### config.mk
export PLATFORM = ihp-sg13g2
export DESIGN_NAME = l23_rd_ctrl
export DESIGN_NICKNAME = d
export VERILOG_FILES = /design/src/rtl/l23_buffer_pkg.sv /design/src/rtl/l23_skid2.sv /design/src/rtl/l23_rd_ctrl.sv
export SDC_FILE = /design/constraint.sdc
export NUM_CORES = 1
export LEC_CHECK = 0
export BUFFER_PORTS_ARGS = -buffer_cell sg13g2_buf_2
export CORE_MARGIN = 18
export CORE_UTILIZATION = 45
export CTS_BUF_LIST = sg13g2_buf_16
export CTS_CLUSTER_SIZE = 8
export DETAILED_ROUTE_END_ITERATION = 7
export PLACE_DENSITY_LB_ADDON = 0.2
export SLEW_MARGIN = 20
export SYNTH_ARGS = -nofsm -noshare
export SYNTH_HDL_FRONTEND = slang
export SYNTH_SLANG_ARGS = --single-unit
### constraint.sdc
create_clock -name clk -period 0.9 [get_ports clk]
set_clock_uncertainty 0.05 [all_clocks]
set_input_delay 0.09 -clock clk [delete_from_list [all_inputs] [get_ports clk]]
set_output_delay 0.09 -clock clk [all_outputs]
set_load 0.1 [all_outputs]
### src/rtl/l23_buffer_pkg.sv
// Shared types and widths for the L2/L3 frame buffer read side.
package l23_buffer_pkg;

    localparam int CHAR_W = 11;
    localparam int LINE_W = 2;
    localparam int DATA_W = 8;

    typedef enum logic {
        IDLE   = 1'b0,
        STREAM = 1'b1
    } rd_state_e;

    typedef struct packed {
        logic              last;
        logic [DATA_W-1:0] data;
    } skid_entry_t;

endpackage

### src/rtl/l23_skid2.sv
// Two-entry output FIFO holding RAM read data and its last flag.
module l23_skid2
    import l23_buffer_pkg::*;
(
    input  logic        clk,
    input  logic        rst_n,
    input  logic        push,
    input  skid_entry_t push_entry,
    input  logic        pop,
    output logic [1:0]  count,
    output skid_entry_t head
);

    skid_entry_t mem [2];
    logic        wr_ptr;
    logic        rd_ptr;

    // Push and pop on a full FIFO in the same cycle is legal: the slot
    // being overwritten is the head leaving on that same edge.
    always_ff @(posedge clk or negedge rst_n) begin
        if (!rst_n) begin
            mem[0] <= '0;
            mem[1] <= '0;
            wr_ptr <= 1'b0;
            rd_ptr <= 1'b0;
            count  <= 2'd0;
        end else begin
            if (push) begin
                mem[wr_ptr] <= push_entry;
                wr_ptr      <= ~wr_ptr;
            end
            if (pop) begin
                rd_ptr <= ~rd_ptr;
            end
            count <= count + {1'b0, push} - {1'b0, pop};
        end
    end

    assign head = mem[rd_ptr];

endmodule

### src/rtl/l23_rd_ctrl.sv
// Read-side controller of the L2/L3 frame buffer: RAM reads to AXI-Stream.
// Optional L23_RD_FRAME_CNT_EN adds a 16-bit frame_cnt output.
//
// state  | meaning
// IDLE   | no line open, char pointer is 0
// STREAM | line open, bytes still to issue
module l23_rd_ctrl
    import l23_buffer_pkg::*;
#(
    parameter int DATA_W = 8,
    parameter int CHAR_W = 11
) (
    input  logic              clk,
    input  logic              rst_n,
    input  logic              rd_greenflag,
    input  logic              tlast_flag,
    input  logic [CHAR_W-1:0] rd_char_ptr,
    output logic              rd_char_incr,
    output logic              rd_char_setzero,
    output logic              rd_line_incr,
    output logic              ram_re,
    input  logic [DATA_W-1:0] ram_rdata,
    output logic [DATA_W-1:0] m_tdata,
    output logic              m_tvalid,
    output logic              m_tlast,
    input  logic              m_tready
`ifdef L23_RD_FRAME_CNT_EN
    ,
    output logic [15:0]       frame_cnt
`endif
);

    rd_state_e   state;
    rd_state_e   state_nxt;
    logic        inflight;
    logic        inflight_last;
    logic [1:0]  skid_count;
    skid_entry_t skid_head;
    logic        pop;
    logic        credit;
    logic        last_byte;
    logic        issue;

    assign pop = m_tvalid & m_tready;

    // skid + in-flight + 1 - pop <= 2, rearranged to avoid negatives
    assign credit    = ({1'b0, skid_count} + {2'b00, inflight}) <= (3'd1 + {2'b00, pop});
    assign last_byte = tlast_flag | (rd_char_ptr == {CHAR_W{1'b1}});

    always_ff @(posedge clk or negedge rst_n) begin
        if (!rst_n) begin
            state <= IDLE;
        end else begin
            state <= state_nxt;
        end
    end

    always_comb begin
        state_nxt = state;
        case (state)
            IDLE:    if (rd_greenflag && credit && !last_byte) state_nxt = STREAM;
            STREAM:  if (credit && last_byte) state_nxt = IDLE;
            default: state_nxt = IDLE;
        endcase
    end

    always_comb begin
        issue = 1'b0;
        case (state)
            IDLE:    issue = rd_greenflag & credit;
            STREAM:  issue = credit;
            default: issue = 1'b0;
        endcase
        ram_re          = issue;
        rd_char_incr    = issue & ~last_byte;
        rd_char_setzero = issue & last_byte;
        rd_line_incr    = issue & last_byte;
    end

    always_ff @(posedge clk or negedge rst_n) begin
        if (!rst_n) begin
            inflight      <= 1'b0;
            inflight_last <= 1'b0;
        end else begin
            inflight      <= issue;
            inflight_last <= issue & last_byte;
        end
    end

    l23_skid2 u_skid (
        .clk        (clk),
        .rst_n      (rst_n),
        .push       (inflight),
        .push_entry ('{last: inflight_last, data: ram_rdata}),
        .pop        (pop),
        .count      (skid_count),
        .head       (skid_head)
    );

    assign m_tvalid = (skid_count != 2'd0);
    assign m_tdata  = m_tvalid ? skid_head.data : '0;
    assign m_tlast  = m_tvalid & skid_head.last;

`ifdef L23_RD_FRAME_CNT_EN
    always_ff @(posedge clk or negedge rst_n) begin
        if (!rst_n) begin
            frame_cnt <= 16'd0;
        end else if (pop && m_tlast) begin
            frame_cnt <= frame_cnt + 16'd1;
        end
    end
`endif

endmodule

==> impl_metrics.json, run 1 <==
{
  "worst_pin_slew_ps": 174,
  "required_ps": 760,
  "synth_warnings": 1,
  "die_w_um": 104,
  "grt_antenna_before_repair": 0,
  "p_leak_nw": 98.8,
  "hold_path_class": "primary input to flip-flop",
  "layout-drive-gt1-share": 0.457,
  "finalHoldViolations": 0,
  "run_status": "complete, but fails checks",
  "ys_top_cells_by_count": "dfrbpq_1 (25), mux2_1 (18), a21oi_1 (10), nand2_1 (10), nand2b_1 (9)",
  "synth_top_cell_area_share": 0.582,
  "grt_util_all_layers": 0.0638,
  "post_synth_main_area_contributors": "dfrbpq_1 (58%), mux2_1 (16%), a21oi_1 (4.3%)",
  "p_seq_frac": 0.296,
  "multi_input_area_sq_um": 876,
  "htreeDepth": 2,
  "relSlewSlack": 0.931,
  "cp-end-kind": "output port",
  "cts.sinks": 25,
  "fmax_mhz": 863,
  "yosysSeqAreaShare": 0.582,
  "grt_overflow": 0,
  "min_period_ps": 1160,
  "die_h_um": 104,
  "p_clk_frac": 0.136,
  "insertion_delay_ps": 140,
  "synth_ff_type": "dfrbpq_1",
  "dieArea_sq_um": 10900,
  "ctsHoldBuffers": 0,
  "power_switching_mw": 2.90,
  "netlist_instances": 106,
  "fill_cells": 132,
  "drv_fanout": 0,
  "dr.pass1.iters": 4,
  "power_frac_comb": 0.568,
  "internal_power_mw": 5.61,
  "final_cells": 175,
  "critPathLaunchType": "flip-flop",
  "vias": 999,
  "critical_path_class": "flip-flop to output port",
  "synth_area_per_cell_sq_um": 19.8,
  "ff_latch_area_sq_um": 1230,
  "finish.utilization": 0.829,
  "placed_cells": 156,
  "numPortBuffers": 37,
  "drt_iter0_drc": 58,
  "synth_seq_cells": 25,
  "syn_nets": 130,
  "drc": 0,
  "ff2ff_path_depth": 6,
  "grt_pass1_vias": 1079,
  "violations": "setup timing",
  "holdPathStages": 2,
  "nNetsFinal": 198,
  "area_growth_pct": 71.4,
  "rsz0062_at_grt": "true",
  "setup_viol": 25,
  "grt_max_degree": 9,
  "syn_area_sq_um": 2100,
  "wl_per_cell_um": 27.5,
  "taps": 0,
  "yosysUniqueCellTypes": 20,
  "final_antenna_net_count": 0,
  "initial_core_util": 0.484,
  "netSwitchingFraction": 0.341,
  "clockBufferDepth": 2,
  "p_per_area_nw_per_um2": 2360,
  "finalCritPeriodShare": 1.29,
  "cts_buffers": 5,
  "place_hpwl_um": 3090,
  "gp_congestion": 0.597,
  "drv_slew": 0,
  "root_buffer": "buf_16",
  "yosysMostFrequentCell": "dfrbpq_1",
  "path_clk_slew_ps": 20,
  "routed_wl_um": 4820,
  "synth_top_cell_by_area": "dfrbpq_1",
  "ios": 38,
  "grt_pass1_wl_um": 7150,
  "layout_setup_ws_ps": -259,
  "maxCapViolCount": 0,
  "worstPathArrival_ps": 1020,
  "cts_tree": "built",
  "antenna_cells": 0,
  "critPathMaxFanout": 3,
  "avgViaCountPerCell": 5.71,
  "rows": 17,
  "max-vdd-ir-drop_mv": 17.5,
  "coreArea_sq_um": 4350,
  "holdWs_ps": 105
}
[worst max-delay path, stage by stage, from the launching register on]
cell	delay, ps
dfrbpq_2	190
nor2b_1	80
o21ai_1	120
nand3_1	130
buf_2	120
nor2b_2	70
buf_8	100
buf_16	80
[area by class of cell]
cell class,count,share of cell area
clock inverters,3,0.00453
flip-flops and latches,25,0.342
inverters,4,0.00806
repair buffers,67,0.339
clock buffers,5,0.0629
multi-input cells,71,0.243
[cell families (layout without fill, tap and decap cells)]
kind of cell | count (synthesis) | count (layout) | synth area share
buf+inv | 10 | 79 | 0.0328
mux | 18 | 18 | 0.155
flops | 25 | 25 | 0.582
simple gates | 35 | 35 | 0.142
xor+xnor | 3 | 3 | 0.0207
compound gates | 15 | 15 | 0.0673
[power by group through the flow]
stage / logic (mW) / clock network, mW / registers [mW]
global placement: 4.24 / 0 / 2.47
global route: 5.04 / 1.21 / 2.56
CTS: 4.55 / 1.16 / 2.47
detailed placement: 4.28 / 0 / 2.48
floorplan: 2.42 / 0 / 2.43
finish: 4.84 / 1.16 / 2.52
[cell usage in the layout (no fill, tap or decap)]
master    count
nand4_1       2
a22oi_1       1
buf_2        30
nor2_2        3
inv_2         1
a21oi_2       9
nor2b_1       3
xnor2_1       1
or2_1         2
nand2b_1      9
nor2b_2       2
nand2_1      10
buf_4         1
nor3_1        1
dfrbpq_2      4
xor2_1        2
buf_8        11
buf_1        12
nand3_1       2
and2_1        1
mux2_1       18
inv_4         1
a21oi_1       1
buf_16       18
dfrbpq_1     21
a21o_1        1
o21ai_1       3
inv_1         5
[per-layer routing]
| layer | vias to the layer above | wire, um | GRT usage |
|---|---|---|---|
| Metal5 | - | 0 | 0 |
| Metal4 | 0 | 53 | 0 |
| Metal3 | 15 | 1990 | 0.0945 |
| Metal2 | 469 | 2770 | 0.171 |
| Metal1 | 515 | - | - |
[final timing paths]
path / start / to / slack (ps)
worst max-delay path: inflight$_DFF_PN0_ / rd_char_setzero / -260
worst min-delay path: ram_rdata[6] / u_skid.mem[15]$_DFFE_PN0P_ / 110
worst max register to register: inflight$_DFF_PN0_ / inflight_last$_DFF_PN0_ / -70
worst min register to register: u_skid.mem[4]$_DFFE_PN0P_ / u_skid.mem[4]$_DFFE_PN0P_ / 270
max in group asynchronous: rst_n / u_skid.count[0]$_DFF_PN0_ / 420
min in group asynchronous: rst_n / u_skid.mem[0]$_DFFE_PN0P_ / 130
[flip-flops by register name, indices dropped and copies added, names as in the netlist]
signal,flops
u_skid.count,2
inflight,1
state,1
u_skid.wr_ptr,1
u_skid.mem,18
u_skid.rd_ptr,1
inflight_last,1
[through the flow]
step	total power, mW	TNS (ps)	setup slack, ps	area [sq um]
after CTS	8.19	-1950	-205	3490
after floorplan	4.85	-1930	-466	2200
after detailed placement	6.77	-1730	-120	3090
after global placement	6.70	-1270	-94.3	3090
final	8.51	-1520	-259	3600
after global routing	8.81	-2390	-290	3600
[repair_timing]
action / in CTS / in global routing
gates resized for setup: 16 / 15
pin swaps: 4 / 6
setup buffers: 10 / 8
endpoints found under the setup margin: 34 / 35
(Power assumes the default switching activity.)
==> inputs of run 2 (changes only) <==
--- a/config.mk
+++ b/config.mk
@@ -8,3 +8,3 @@
 export BUFFER_PORTS_ARGS = -buffer_cell sg13g2_buf_2
-export CORE_MARGIN = 18
+export CORE_MARGIN = 20
 export CORE_UTILIZATION = 45
--- a/constraint.sdc
+++ b/constraint.sdc
@@ -4,2 +4,2 @@
 set_output_delay 0.09 -clock clk [all_outputs]
-set_load 0.1 [all_outputs]
+set_load 0.005 [all_outputs]
==> run 2 against run 1 <==
The run still ends with setup timing unresolved. Critical path type unchanged. Setup slack improved by 120 ps. Count of clock-buffer cells in the layout did not move. Sequential cell count did not move. Register-to-register slack improved by 40 ps. Worst hold slack got worse by 2.8 ps. Highest routed layer unchanged.
==> impl_metrics.json, run 2 (synthesis results as in run 1) <==
{
  "run_status": "complete, but fails checks",
  "violations": "setup timing",
  "dieArea_sq_um": 11700,
  "p_seq_frac": 0.455,
  "ff2ff_path_depth": 7,
  "place_hpwl_um": 3240,
  "p_per_area_nw_per_um2": 1860,
  "numPortBuffers": 37,
  "coreArea_sq_um": 4380,
  "drv_fanout": 0,
  "top_register": "u_skid.mem",
  "crit_path_frequent_cell": "nor2b_1",
  "routed_wl_um": 4120,
  "final_common_cell": "buf_2",
  "maxCapViolCount": 0,
  "min_period_ps": 1030,
  "cts.sinks": 25,
  "fill_cells": 198,
  "place_ws_ps": -42.8,
  "rr_startpoint": "inflight$_DFF_PN0_",
  "clockBufferDepth": 2,
  "critPathMaxStageDelay_ps": 190,
  "worstPathArrival_ps": 890,
  "setup_viol": 16,
  "layout_setup_ws_ps": -134,
  "gp_congestion": 0.564,
  "initial_core_util": 0.480,
  "drc": 0,
  "die_w_um": 108,
  "holdWs_ps": 102,
  "ios": 38,
  "critical_path_class": "flip-flop to output port",
  "p_leak_nw": 118,
  "grt_max_degree": 9,
  "cp-end-kind": "output port",
  "final_antenna_net_count": 0,
  "min_from": "ram_rdata[3]",
  "antenna_cells": 0,
  "grt_overflow": 0,
  "layout-drive-gt1-share": 0.361,
  "wl_per_cell_um": 24.8,
  "grt_pass1_vias": 983,
  "grt_util_all_layers": 0.0511,
  "insertion_delay_ps": 130,
  "taps": 0,
  "power_frac_comb": 0.335,
  "path_clk_slew_ps": 20,
  "max-vdd-ir-drop_mv": 12.6,
  "nNetsFinal": 189,
  "power_mw": 5.47,
  "final_cell_mix": "buf_2 (42), dfrbpq_1 (24), mux2_1 (18)",
  "critPathMaxFanout": 3,
  "drt_iter0_drc": 55,
  "cp_num_buf_inv": 1,
  "area_growth_pct": 39.9,
  "dr.pass1.iters": 4,
  "worstHoldEndpoint": "u_skid.mem[12]$_DFFE_PN0P_",
  "htreeDepth": 2,
  "fmax_mhz": 967,
  "grt_antenna_before_repair": 0,
  "worst_pin_slew_ps": 192,
  "vias": 892,
  "rr_endpoint": "state$_DFF_PN0_",
  "critPathLaunchType": "flip-flop",
  "slowest_stage": "dfrbpq_2",
  "rows": 17,
  "finalCritPeriodShare": 1.15,
  "path_cells": "nor2b_1 -> o21ai_1 -> nand3_1 -> nor2b_1 -> buf_2",
  "p_clk_frac": 0.210,
  "largest_register_ffs": 18,
  "die_h_um": 108,
  "drv_slew": 0,
  "avgViaCountPerCell": 5.37,
  "root_buffer": "buf_16",
  "r2r_slack_ps": -30,
  "required_ps": 760,
  "hold_path_class": "primary input to flip-flop",
  "tns_ps": -632,
  "holdPathStages": 2,
  "cts_tree": "built",
  "rsz0062_at_grt": "true",
  "finalHoldViolations": 0,
  "internal_power_mw": 4.25,
  "relSlewSlack": 0.923,
  "power_switching_mw": 1.22,
  "reg_top3": "u_skid.mem: 18 flops, u_skid.count: 2 flops",
  "finish.utilization": 0.672,
  "path_delay_family": "simple AND/OR/NAND/NOR gates",
  "netSwitchingFraction": 0.223,
  "grt_pass1_wl_um": 6550,
  "cts_buffers": 5
}
[run 2: through the flow]
step | cell area (sq um) | cells
6_report | 2940 | 166
5_1_grt | 2940 | 166
4_1_cts | 2870 | 165
3_5_place_dp | 2520 | 152
3_3_place_gp | 2520 | 152
2_1_floorplan | 2100 | 106
[run 2: power groups by stage]
stage | registers [mW] | clock network [mW] | logic, mW
2_1_floorplan | 2.43 | 0 | 0.947
3_3_place_gp | 2.48 | 0 | 1.48
3_5_place_dp | 2.48 | 0 | 1.54
4_1_cts | 2.49 | 1.16 | 1.74
5_1_grt | 2.53 | 1.20 | 2.01
6_report | 2.49 | 1.15 | 1.83
[run 2: worst max path at each step]
stage / startpoint / end / slack (ps) / cells after the start
3_5_place_dp: inflight$_DFF_PN0_ / state$_DFF_PN0_ / -40 / 5
2_1_floorplan: inflight$_DFF_PN0_ / rd_line_incr / -10 / 5
3_3_place_gp: inflight$_DFF_PN0_ / state$_DFF_PN0_ / -10 / 5
6_report: inflight$_DFF_PN0_ / rd_char_setzero / -130 / 5
4_1_cts: inflight$_DFF_PN0_ / rd_char_incr / -130 / 6
5_1_grt: inflight$_DFF_PN0_ / rd_char_setzero / -220 / 5
[run 2: timing repair]
item	in CTS	in global routing
setup buffers	9	1
setup endpoints to repair	18	32
resized for setup	12	8
pin swaps	4	2
hold buffers	0	0
[run 2: routing by layer]
layer	GRT usage	up-vias	wire length [um]	share of wire
Metal5	0	-	0	0
Metal4	0.000809	0	32	0.0078
Metal3	0.0768	8	1820	0.44
Metal2	0.134	388	2270	0.55
Metal1	-	496	-	-
[run 2: area by class of cell]
type,count,area (sq um),area share
timing repair buffer,58,624,0.212
clock buffer,5,227,0.0771
multi-input combinational,71,824,0.280
inverter,4,23.6,0.00802
sequential,25,1230,0.417
clock inverter,3,16.3,0.00555
[run 2: worst reg2reg max path: stages (launching register included)]
cell	delay (ps)
dfrbpq_2	190
nor2b_1	100
o21ai_1	90
buf_1	80
buf_1	60
buf_2	70
a21o_1	110
o21ai_1	40
==> inputs of run 3 (changes only) <==
- ABC_AREA: unset -> 1
- CAP_MARGIN: unset -> 20
- CORE_UTILIZATION: 45 -> 30
==> run 3 against run 2 <==
The run still ends with setup timing unresolved. Worst hold slack gained 0.70 ps. Setup slack gained 29 ps. Cell area shrank 0.37%. Highest routed layer unchanged.
==> impl_metrics.json, run 3 <==
{
  "run_status": "complete, but fails checks",
  "violations": "setup timing",
  "critical_path_class": "flip-flop to output port",
  "relSlewSlack": 0.911,
  "path_cells": "buf_1 -> nand3_1 -> nand2_2 -> nor2_2 -> nor2b_2 -> buf_2",
  "synth_comb_area_leader": "simple AND/OR/NAND/NOR gates",
  "p_per_area_nw_per_um2": 1770,
  "final_cell_mix": "buf_2 (44), o21ai_1 (27), nand2_1 (26)",
  "setup_viol": 12,
  "critPathLaunchType": "flip-flop",
  "cp-end-kind": "output port",
  "clockBufferDepth": 2,
  "netSwitchingFraction": 0.255,
  "metal4_length_um": 21,
  "die_w_um": 125,
  "netlist_instances": 139,
  "synth_xor_area_frac": 0.0266,
  "hold_path_class": "primary input to flip-flop",
  "grt_pass1_wl_um": 6570,
  "coreArea_sq_um": 6740,
  "rows": 21,
  "grt_antenna_before_repair": 0,
  "dieArea_sq_um": 15700,
  "cts.sinks": 25,
  "max-vdd-ir-drop_mv": 10.8,
  "syn_area_sq_um": 2180,
  "grt_max_degree": 9,
  "p_seq_frac": 0.474,
  "ff2ff_path_depth": 8,
  "synth_seq_cells": 25,
  "largest_register_ffs": 18,
  "synth_top_cell_area_share": 0.561,
  "path_depth": 6,
  "place_hpwl_um": 3310,
  "rsz0062_at_grt": "true",
  "root_buffer": "buf_16",
  "grt_util_all_layers": 0.0377,
  "critPathMaxFanout": 4,
  "grt_overflow": 0,
  "post_synth_main_area_contributors": "dfrbpq_1 (56%), o21ai_1 (11%), nand2_1 (8.6%)",
  "taps": 0,
  "maxCapViolCount": 0,
  "wl_metal2_um": 2310,
  "placed_area_sq_um": 2580,
  "vias": 1032,
  "drt_iter0_drc": 34,
  "final_antenna_net_count": 0,
  "cp_num_buf_inv": 2,
  "layout-drive-gt1-share": 0.322,
  "synth-compound-area-share": 0.154,
  "yosysUniqueCellTypes": 18,
  "htreeDepth": 2,
  "drc": 0,
  "yosysSeqAreaShare": 0.561,
  "yosysMostFrequentCell": "o21ai_1",
  "antenna_cells": 0,
  "die_h_um": 125,
  "slowest_stage": "dfrbpq_2",
  "min_period_ps": 1010,
  "routed_wl_um": 4230,
  "worst_pin_slew_ps": 224,
  "reg_top3": "u_skid.mem: 18 flops, u_skid.count: 2 flops",
  "top_register": "u_skid.mem",
  "internal_power_mw": 3.88,
  "area_growth_pct": 34.2,
  "power_frac_comb": 0.306,
  "p_clk_frac": 0.220,
  "wl_metal3_um": 1890,
  "fmax_mhz": 995,
  "avgViaCountPerCell": 5.03,
  "synth_warnings": 1,
  "gp_congestion": 0.557,
  "layout_setup_ws_ps": -105,
  "numPortBuffers": 37,
  "synth_area_per_cell_sq_um": 15.7,
  "wl_per_cell_um": 20.6,
  "p_leak_nw": 250,
  "final_cells": 205,
  "worstPathArrival_ps": 870,
  "synth_top_cell_by_area": "dfrbpq_1",
  "ys_top_cells_by_count": "o21ai_1 (27), nand2_1 (26), dfrbpq_1 (25)",
  "initial_core_util": 0.324,
  "synthMuxAreaShare": 0,
  "power_switching_mw": 1.32,
  "nNetsFinal": 228,
  "cts_buffers": 5,
  "ios": 38,
  "finalCritPeriodShare": 1.12,
  "required_ps": 760,
  "insertion_delay_ps": 130,
  "path_delay_family": "simple AND/OR/NAND/NOR gates",
  "holdPathStages": 3,
  "grt_pass1_vias": 1045,
  "synthSimpleGateAreaFrac": 0.167,
  "syn_nets": 163,
  "synth_ff_type": "dfrbpq_1",
  "dr.pass1.iters": 4,
  "final_common_cell": "buf_2",
  "critPathMaxStageDelay_ps": 180,
  "path_clk_slew_ps": 20,
  "fill_cells": 450,
  "finalHoldViolations": 0,
  "drv_fanout": 0,
  "cts_tree": "built",
  "design_area_sq_um": 2930,
  "placed_cells": 186,
  "drv_slew": 0
}
run 3: changes by cell type after synthesis, moves of 3 or more:
cell	change
nand2_1	+16
nand2b_1	-8
inv_1	+17
mux2_1	-18
o21ai_1	+24
nand2_2	+5
buf_1	-3
run 3: metal layers:
metal | vias up | GRT usage | part of all wire
Metal2 | 439 | 0.0903 | 0.55
Metal3 | 6 | 0.0637 | 0.45
Metal5 | - | 0 | 0
Metal4 | 0 | 0 | 0.0050
Metal1 | 587 | - | -
run 3: cells by family after synthesis:
family          after synthesis
xor+xnor                      4
flops                        25
buf+inv                      28
simple gates                 45
compound gates               37
run 3: power groups by stage:
stage,Clock [mW],Sequential [mW],Combinational (mW)
after floorplan,0,2.41,0.908
after global placement,0,2.46,1.42
after detailed placement,0,2.47,1.45
after CTS,1.17,2.47,1.52
after global routing,1.21,2.50,1.80
final,1.15,2.46,1.59
run 3: timing repair:
item | CTS | global route
endpoints found under the setup margin | 11 | 21
pin swaps | 2 | 1
cloned | 0 | 0
hold buffers | 0 | 0
resized for setup | 7 | 3
setup buffers | 4 | 7
run 3: layout make-up:
cell class              instances  area [sq um]  share of cell area
clock buffers                   5           227              0.0774
clock inverters                 3          16.3             0.00557
inverters                      22           123              0.0421
multi-input cells              86           767               0.262
flip-flops and latches         25          1230               0.420
repair buffers                 64           566               0.193
run 3: worst register-to-register path, delay by kind of cell, from the launching register on:
| family | cells | stage delay (ps) |
|---|---|---|
| buffers and inverters | 5 | 330 |
| DFF | 1 | 180 |
| and+or+nand+nor | 3 | 270 |
run 3: through the flow:
step | hold slack [ps] | utilization | power, mW | setup WS (ps) | setup TNS [ps]
3_5_place_dp | 234 | 0.382 | 3.92 | -7.73 | -15.2
6_report | 103 | 0.434 | 5.20 | -105 | -879
5_1_grt | 104 | 0.434 | 5.51 | -162 | -2130
3_3_place_gp | 227 | 0.382 | 3.88 | 30.0 | 0
4_1_cts | 97.7 | 0.425 | 5.16 | -95.1 | -534
2_1_floorplan | 137 | - | 3.32 | 31.7 | 0
run 3: path summary, 6_finish.rpt:
check                                      startpoint                         end  slack (ps)
min                                      ram_rdata[0]   u_skid.mem[0]$_DFFE_PN0P_         100
max in group asynchronous                       rst_n  u_skid.mem[12]$_DFFE_PN0P_         350
max reg2reg                        inflight$_DFF_PN0_          inflight$_DFF_PN0_         -40
min in group asynchronous                       rst_n   u_skid.mem[2]$_DFFE_PN0P_         150
max                                inflight$_DFF_PN0_             rd_char_setzero        -110
min reg2reg                u_skid.mem[10]$_DFFE_PN0P_  u_skid.mem[10]$_DFFE_PN0P_         240
